File: src/rtl/uart_tx_scheduler.sv
// uart_tx_scheduler
//   Shares one UART transmitter between a ROM message player and an RX echo
//   path. Each source owns a one-byte holding register with a pending flag; a
//   per-byte arbiter (round-robin on ties) moves one of them into a registered
//   valid/ready output stage that feeds the UART TX state machine.
//
// Ports
//   clk, rst_n            system clock, asynchronous active-low reset
//   msg_start_i           start a message (ignored while msg_busy_o=1)
//   msg_base_i            first ROM address, sampled with msg_start_i
//   msg_busy_o            message playback in progress
//   msg_done_o            one-cycle pulse at message end
//   rom_addr_o            registered ROM read address
//   rom_data_i            ROM data, valid one cycle after rom_addr_o
//   rx_valid_i/rx_data_i  received byte strobe and byte
//   echo_en_i             enables echo of received bytes
//   echo_ovf_o            one-cycle pulse when an echo byte is dropped
//   tx_valid_o/tx_data_o  byte offered to the UART TX
//   tx_ready_i            UART TX idle; transfer on tx_valid_o & tx_ready_i
module uart_tx_scheduler #(
  parameter int DATA_W    = 8,
  parameter int ADDR_W    = 8,
  parameter int ROM_DEPTH = 128
) (
  input  logic              clk,
  input  logic              rst_n,
  input  logic              msg_start_i,
  input  logic [ADDR_W-1:0] msg_base_i,
  output logic              msg_busy_o,
  output logic              msg_done_o,
  output logic [ADDR_W-1:0] rom_addr_o,
  input  logic [DATA_W-1:0] rom_data_i,
  input  logic              rx_valid_i,
  input  logic [DATA_W-1:0] rx_data_i,
  input  logic              echo_en_i,
  output logic              echo_ovf_o,
  output logic              tx_valid_o,
  output logic [DATA_W-1:0] tx_data_o,
  input  logic              tx_ready_i
);

  typedef enum logic [2:0] {M_IDLE, M_READ, M_LATCH, M_WAIT, M_DONE} mstate_t;

  // One extra bit so a depth of 2**ADDR_W is still representable.
  localparam logic [ADDR_W:0]   DEPTH_EXT = (ADDR_W+1)'(ROM_DEPTH);
  localparam logic [ADDR_W-1:0] LAST_ADDR = ADDR_W'(ROM_DEPTH - 1);

  mstate_t           state, state_d;
  logic [ADDR_W-1:0] ptr, ptr_d;
  logic              msg_set;
  logic [DATA_W-1:0] msg_buf, echo_buf;
  logic              msg_pend, echo_pend;
  logic              last_echo;
  logic              arb_idle, grant_msg, grant_echo;
  logic              rx_take, echo_accept, echo_drop;

  // ---- arbiter: only when the output stage is empty ----
  assign arb_idle   = ~tx_valid_o;
  assign grant_msg  = arb_idle & msg_pend  & (~echo_pend | last_echo);
  assign grant_echo = arb_idle & echo_pend & (~msg_pend  | ~last_echo);

  // An echo byte may overwrite echo_buf in the same cycle the old one is
  // granted, since the output stage captures the old value on that edge.
  assign rx_take     = rx_valid_i & echo_en_i;
  assign echo_accept = rx_take & (~echo_pend | grant_echo);
  assign echo_drop   = rx_take & echo_pend & ~grant_echo;

  assign msg_busy_o = (state != M_IDLE);
  assign rom_addr_o = ptr;

  // ---- message sequencer: next state ----
  always_comb begin
    state_d = state;
    ptr_d   = ptr;
    msg_set = 1'b0;
    case (state)
      M_IDLE: begin
        if (msg_start_i) begin
          ptr_d   = msg_base_i;
          state_d = ({1'b0, msg_base_i} >= DEPTH_EXT) ? M_DONE : M_READ;
        end
      end
      M_READ:  state_d = M_LATCH;
      M_LATCH: begin
        if (rom_data_i == '0) begin
          state_d = M_DONE;
        end else begin
          msg_set = 1'b1;
          state_d = M_WAIT;
        end
      end
      M_WAIT: begin
        if (grant_msg) begin
          if (ptr == LAST_ADDR) begin
            state_d = M_DONE;
          end else begin
            ptr_d   = ptr + 1'b1;
            state_d = M_READ;
          end
        end
      end
      M_DONE:  state_d = M_IDLE;
      default: state_d = M_IDLE;
    endcase
  end

  // ---- control registers ----
  always_ff @(posedge clk or negedge rst_n) begin
    if (!rst_n) begin
      state      <= M_IDLE;
      ptr        <= '0;
      msg_done_o <= 1'b0;
      msg_pend   <= 1'b0;
      echo_pend  <= 1'b0;
      echo_ovf_o <= 1'b0;
      last_echo  <= 1'b1;
      tx_valid_o <= 1'b0;
      tx_data_o  <= '0;
    end else begin
      state      <= state_d;
      ptr        <= ptr_d;
      msg_done_o <= (state == M_DONE);
      echo_ovf_o <= echo_drop;

      if (msg_set)        msg_pend <= 1'b1;
      else if (grant_msg) msg_pend <= 1'b0;

      if (echo_accept)     echo_pend <= 1'b1;
      else if (grant_echo) echo_pend <= 1'b0;

      // ---- output stage ----
      if (tx_valid_o) begin
        if (tx_ready_i) tx_valid_o <= 1'b0;
      end else if (grant_msg) begin
        tx_valid_o <= 1'b1;
        tx_data_o  <= msg_buf;
        last_echo  <= 1'b0;
      end else if (grant_echo) begin
        tx_valid_o <= 1'b1;
        tx_data_o  <= echo_buf;
        last_echo  <= 1'b1;
      end
    end
  end

  // ---- holding registers (qualified by the pend flags) ----
  always_ff @(posedge clk) begin
    if (msg_set)     msg_buf  <= rom_data_i;
    if (echo_accept) echo_buf <= rx_data_i;
  end

endmodule

File: config.mk
export PLATFORM = ihp-sg13g2
export DESIGN_NAME = uart_tx_scheduler
export DESIGN_NICKNAME = d
export VERILOG_FILES = /design/src/rtl/uart_tx_scheduler.sv
export SDC_FILE = /design/constraint.sdc
export NUM_CORES = 1
export LEC_CHECK = 0
export BUFFER_PORTS_ARGS = -buffer_cell sg13g2_buf_2
export CORE_AREA = 25 25 115 118
export DETAILED_ROUTE_END_ITERATION = 8
export DIE_AREA = 0 0 140 143
export PLACE_DENSITY_LB_ADDON = 0.15
export RECOVER_POWER = 25
export SETUP_SLACK_MARGIN = 0.3
export SKIP_CTS_REPAIR_TIMING = 1
export SYNTH_ARGS = -nofsm -noshare
export SYNTH_HDL_FRONTEND = slang
export SYNTH_SLANG_ARGS = --single-unit
File: constraint.sdc
create_clock -name clk -period 1.2 [get_ports clk]
set_clock_uncertainty 0.05 [all_clocks]
set_input_delay 0.12 -clock clk [delete_from_list [all_inputs] [get_ports clk]]
set_output_delay 0.12 -clock clk [all_outputs]
set_load 0.02 [all_outputs]
# After elaboration in Yosys (flattened, before gate mapping)
# Index checks and enable logic that the tools add are counted.
# totals
regBits	41
inputBits	30
output_inout_bits	20
word_cells	71
# op_classes
addsub	1
order_cmp	1
eq_ne	8
n_mux	24
bitwise_logic	16
reduce_logical	10
# ops
cell	count
$mux W8	5
$pmux W8 S2	1
$mux W3	5
$mux W1	12
$pmux W3 S4	1
$add A8 B1 Y8 const B	1
$and A1 B1 Y1	8
$eq A8 B7 Y1 const B	1
$ge A8 B8 Y1 const B	1
$logic_not A8 Y1	1
$reduce_bool A2 Y1	4
$eq A3 B2 Y1 const B	2
$ne A2 B2 Y1 const B	3
$not A1 Y1	5
$reduce_and A2 Y1	2
$reduce_and A4 Y1	1
$eq A3 B1 Y1 const B	1
$eq A3 B3 Y1 const B	1
$logic_not A3 Y1	1
$or A1 B1 Y1	3
$reduce_bool A3 Y1	1

# Longest topological paths before layout
# logic_depth
ltp_word	6
mapped_depth	6
depth_no_buf	4

# Least setup slack after synthesis
# OpenSTA, ideal clock, no wires.
# synth_path
path_type	reg2reg
startpoint	register ptr[0], in the netlist rom_addr_o[0]
endpoint	register ptr[1], in the netlist rom_addr_o[1]
setup_time_ns	0.124
t_arrival_ns	0.899
required_time_ns	1.026
slack_ns	0.127
stages_incl_launch_ff	5
n_path_buf	0
period_less_slack_ns	1.073
cell_sequence	dfrbpq_1 > nand4_1 > nor4_2 > a221oi_1 > or4_1
# synth_via
elab_chain_len	4
word_cells_on_any_way	7
cone_classes	1 x add/sub; 2 x eq/ne; 3 x mux; 1 x reduce/logical
# synth_rtl
element	line_no	source
start, declared	49	logic [ADDR_W-1:0] ptr, ptr_d;
start signal, assigned	121	ptr <= ptr_d;
$add A8 B1 Y8	97	ptr_d = ptr + 1'b1;
$mux W8	94	if (ptr == LAST_ADDR) begin
$mux W8	93	if (grant_msg) begin
$pmux W8 S2	76	case (state)
# Several ways; a longest one is shown, not always the timed one. The select of a mux whose other input is x is not followed.
# A chain may end at the register's enable or synchronous reset.

# Worst setup path after layout
# layout_path
startpoint	register ptr[3], in the netlist rom_addr_o[3]
endpoint	register ptr[1], in the netlist rom_addr_o[1]
# layout_via
elab_chain_len	3
# layout_rtl
element	line_no
$eq A8 B7 Y1	94
$ne A2 B2 Y1 (no source line)	n/a
$reduce_and A4 Y1 (no source line)	n/a
# No other way between the ends.

==> results.py <==
metrics = {
    "outcome": {
        "outcome": "complete, no violations",
    },
    "pwr": {
        "share_comb_of_total_power_pct": 40.6,
        "p_int_uw": 4380,
        "ir_drop_v": 0.0103,
        "pwr-share-clk_pct": 9.8,
        "cellLeakagePower_uw": 0.221,
        "p_seq_share_pct": 49.6,
        "powerDensity_nw_per_um2": 1260,
        "power_switching_uw": 1800,
        "swShare_pct": 29.2,
        "finalPower_uw": 6190,
    },
    "worst_setup_path": {
        "path_buf_inv": 1,
        "endpoint_kind": "register",
        "worstPathCellList": "nand4_1 -> nor4_2 -> buf_2 -> a221oi_1 -> or4_1",
        "path_class": "register to register",
        "worstPathMaxFanout": 5,
        "crit_path_start_kind": "register",
        "cp_slowest_stage_delay_ns": 0.21,
        "crit_family": "simple AND/OR/NAND/NOR gates",
        "arrival_ns": 1.19,
        "cp_slowest_cell": "dfrbpq_2",
        "rrSetupSlack_ns": 0.07,
        "path_depth": 5,
        "worstPathRequired_ns": 1.26,
        "r2r_cells": 5,
    },
    "clock_network": {
        "cts_made_buffers": 9,
        "cts.path.max_buffers": 2,
        "cts_max_level": 3,
        "cts_root_buf": "buf_4",
        "cts_tree": "done",
        "clkTransAtPathRegs_ns": 0.04,
        "clock_sinks": 41,
        "clock_latency_ns": 0.23,
    },
    "grt": {
        "grt_pass1_vias": 1736,
        "grt_pass1_wl_um": 11000,
        "grt_overflow": 0,
        "antenna_found_initial": 0,
        "grt_max_degree": 9,
        "grt.total_usage_pct": 5.15,
    },
    "route": {
        "first_pass_iters": 4,
        "ant_nets": 0,
        "dr_wl_metal3_um": 3430,
        "routed_via_density": 5.63,
        "drc": 0,
        "wl_um": 7810,
        "via_count": 1823,
        "metal2_length_um": 4270,
        "wl_per_cell_um": 24.1,
        "drtIter0Drc": 113,
        "route.metal4.wl_um": 108,
    },
    "timing": {
        "slew_headroom_pct": 90.1,
        "setup_tns_ns": 0,
        "slew_violations": 0,
        "setup-violations-final": 0,
        "hold_viol": 0,
        "fanout_violations": 0,
        "layout_setup_ws_ns": 0.0698,
        "post-route-min-period_ns": 1.13,
        "min_period_over_period_pct": 94.2,
        "rsz0062_at_grt": "yes",
        "clock.fmax_ghz": 0.885,
        "worst_slew_pin_slew_ns": 0.248,
    },
    "layout": {
        "fin_nets": 349,
        "post-route-util_pct": 60.6,
        "insertedDiodeCount": 0,
        "drive_gt1_share_pct": 31.2,
        "syn_to_final_growth_pct": 35.8,
        "instances_no_fill": 324,
    },
    "floorplanning": {
        "initial_core_util_pct": 44.6,
        "num_rows": 24,
        "tap_cells": 0,
        "die_w_um": 140,
        "core_sq_um": 8100,
        "die_area_sq_um": 20000,
        "die_h_um": 143,
        "ios": 50,
    },
    "placement": {
        "dp_hpwl_um": 5930,
        "numPortBuffers": 49,
        "placedCellCount": 278,
        "dp_slack_ns": 0.0479,
        "gp_congestion": 0.520,
    },
    "synth": {
        "synth_top_area_share_pct": 55.6,
        "synth_top_cell_by_area": "dfrbpq_1",
        "synth_cell_types": 29,
        "ys_seq_area_share_pct": 55.6,
        "avgSynthCellArea_sq_um": 18.3,
        "synthCells": 198,
        "synthTopCellsByArea": "dfrbpq_1 (56%), mux2_1 (8.5%), o21ai_1 (5.3%)",
        "ys_warn_count": 1,
        "syn-cell-area_sq_um": 3620,
        "yosys_register_bits": 41,
    },
    "flow_run": {
        "drv_cap": 0,
    },
    "hold_path": {
        "min_path_cells": 3,
        "holdCritPathClass": "input port to register",
    },
}
## metrics by stage
| step | instance area (sq um) | hold WS (ns) |
|---|---|---|
| 6_report | 4910 | 0.0287 |
| 5_1_grt | 4910 | 0.00978 |
| 4_1_cts | 4470 | -0.0223 |
| 3_5_place_dp | 4300 | 0.219 |
| 3_3_place_gp | 4300 | 0.218 |
| 2_1_floorplan | 3760 | 0.144 |
## worst register-to-register path, delay by kind of cell (launching register included)
kind	cells	stage delay [ns]
AO/OA/AOI/OAI	1	0.05
buffers and inverters	1	0.14
flip-flops	1	0.21
AND/OR/NAND/NOR	3	0.57
## routing by layer
metal	GRT usage, %	part of all wire (%)
Metal5	0	0
Metal2	13.1	55
Metal4	0	1.4
Metal3	8.13	44
## registers in the layout, indices dropped and copies added, names as in the netlist, 3 cells and up
name and flops:
tx_data_o 8, state 3, rom_addr_o 8, msg_buf 8, echo_buf 8
## worst paths after layout
kind | start | endpoint
min in group asynchronous | rst_n | rom_addr_o[0]$_DFFE_PN0P_
setup / recovery | rom_addr_o[3]$_DFFE_PN0P_ | rom_addr_o[1]$_DFFE_PN0P_
setup reg to reg | rom_addr_o[3]$_DFFE_PN0P_ | rom_addr_o[1]$_DFFE_PN0P_
hold reg to reg | msg_buf[2]$_DFFE_PP_ | tx_data_o[2]$_DFFE_PN0P_
max in group asynchronous | rst_n | rom_addr_o[4]$_DFFE_PN0P_
hold / removal | rx_valid_i | echo_ovf_o$_DFF_PN0_
## cell usage in the layout, fill, tap and decap left out, types with 2 or more instances in the layout
cell type / synthesis / layout
dfrbpq_2: 0 / 8
nand2_1: 11 / 11
nor4_2: 2 / 2
nand4_1: 4 / 4
or4_1: 2 / 2
nand3_1: 2 / 2
nor2_1: 7 / 5
and2_2: 0 / 2
dfrbpq_1: 41 / 33
o21ai_1: 21 / 21
tiehi: 1 / 16
a221oi_1: 3 / 3
nor3_1: 5 / 2
and2_1: 8 / 6
nor4_1: 2 / 2
nand2b_2: 0 / 2
nand2b_1: 7 / 5
buf_8: 0 / 8
a22oi_1: 15 / 15
buf_2: 2 / 54
mux2_1: 17 / 17
a21o_1: 5 / 5
buf_1: 3 / 34
inv_1: 22 / 29
a21oi_1: 7 / 6
nor3_2: 1 / 4
buf_4: 3 / 15
nor2_2: 0 / 2
## area by class of cell
class	instances	area [sq um]
fillers	472	3190
flip-flops and latches	41	2020
multi-input cells	126	1450
repair buffers	103	1030
clock buffers	9	131
inverters	22	120
tie cells	16	116
clock inverters	7	38.1
## power groups by stage
stage               clock [uW]  combinational [uW]  sequential (uW)
finish                     607                2510             3070
global route               680                2740             3130
CTS                        626                2020             3070
detailed placement           0                2010             3090
global placement             0                1980             3080
floorplan                    0                1240             3190
## synthesized netlist by cell type
library cell / n
a21o_1: 5
a21oi_1: 7
a221oi_1: 3
a22oi_1: 15
and2_1: 8
and3_1: 1
and4_1: 1
buf_1: 3
buf_2: 2
buf_4: 3
dfrbpq_1: 41
inv_1: 22
mux2_1: 17
nand2_1: 11
nand2b_1: 7
nand3_1: 2
nand3b_1: 1
nand4_1: 4
nor2_1: 7
nor2b_1: 2
nor3_1: 5
nor3_2: 1
nor4_1: 2
nor4_2: 2
o21ai_1: 21
or2_1: 1
or3_1: 1
or4_1: 2
tiehi: 1
## kinds of logic after synthesis
kind of cell	Yosys count	synth area share, %
AND/OR/NAND/NOR	58	15.6
AO/OA/AOI/OAI	51	14.5
flip-flops	41	55.6
buffers and inverters	30	5.62
multiplexers	17	8.53
other	1	0.201
Power figures use the tool's default switching activity.
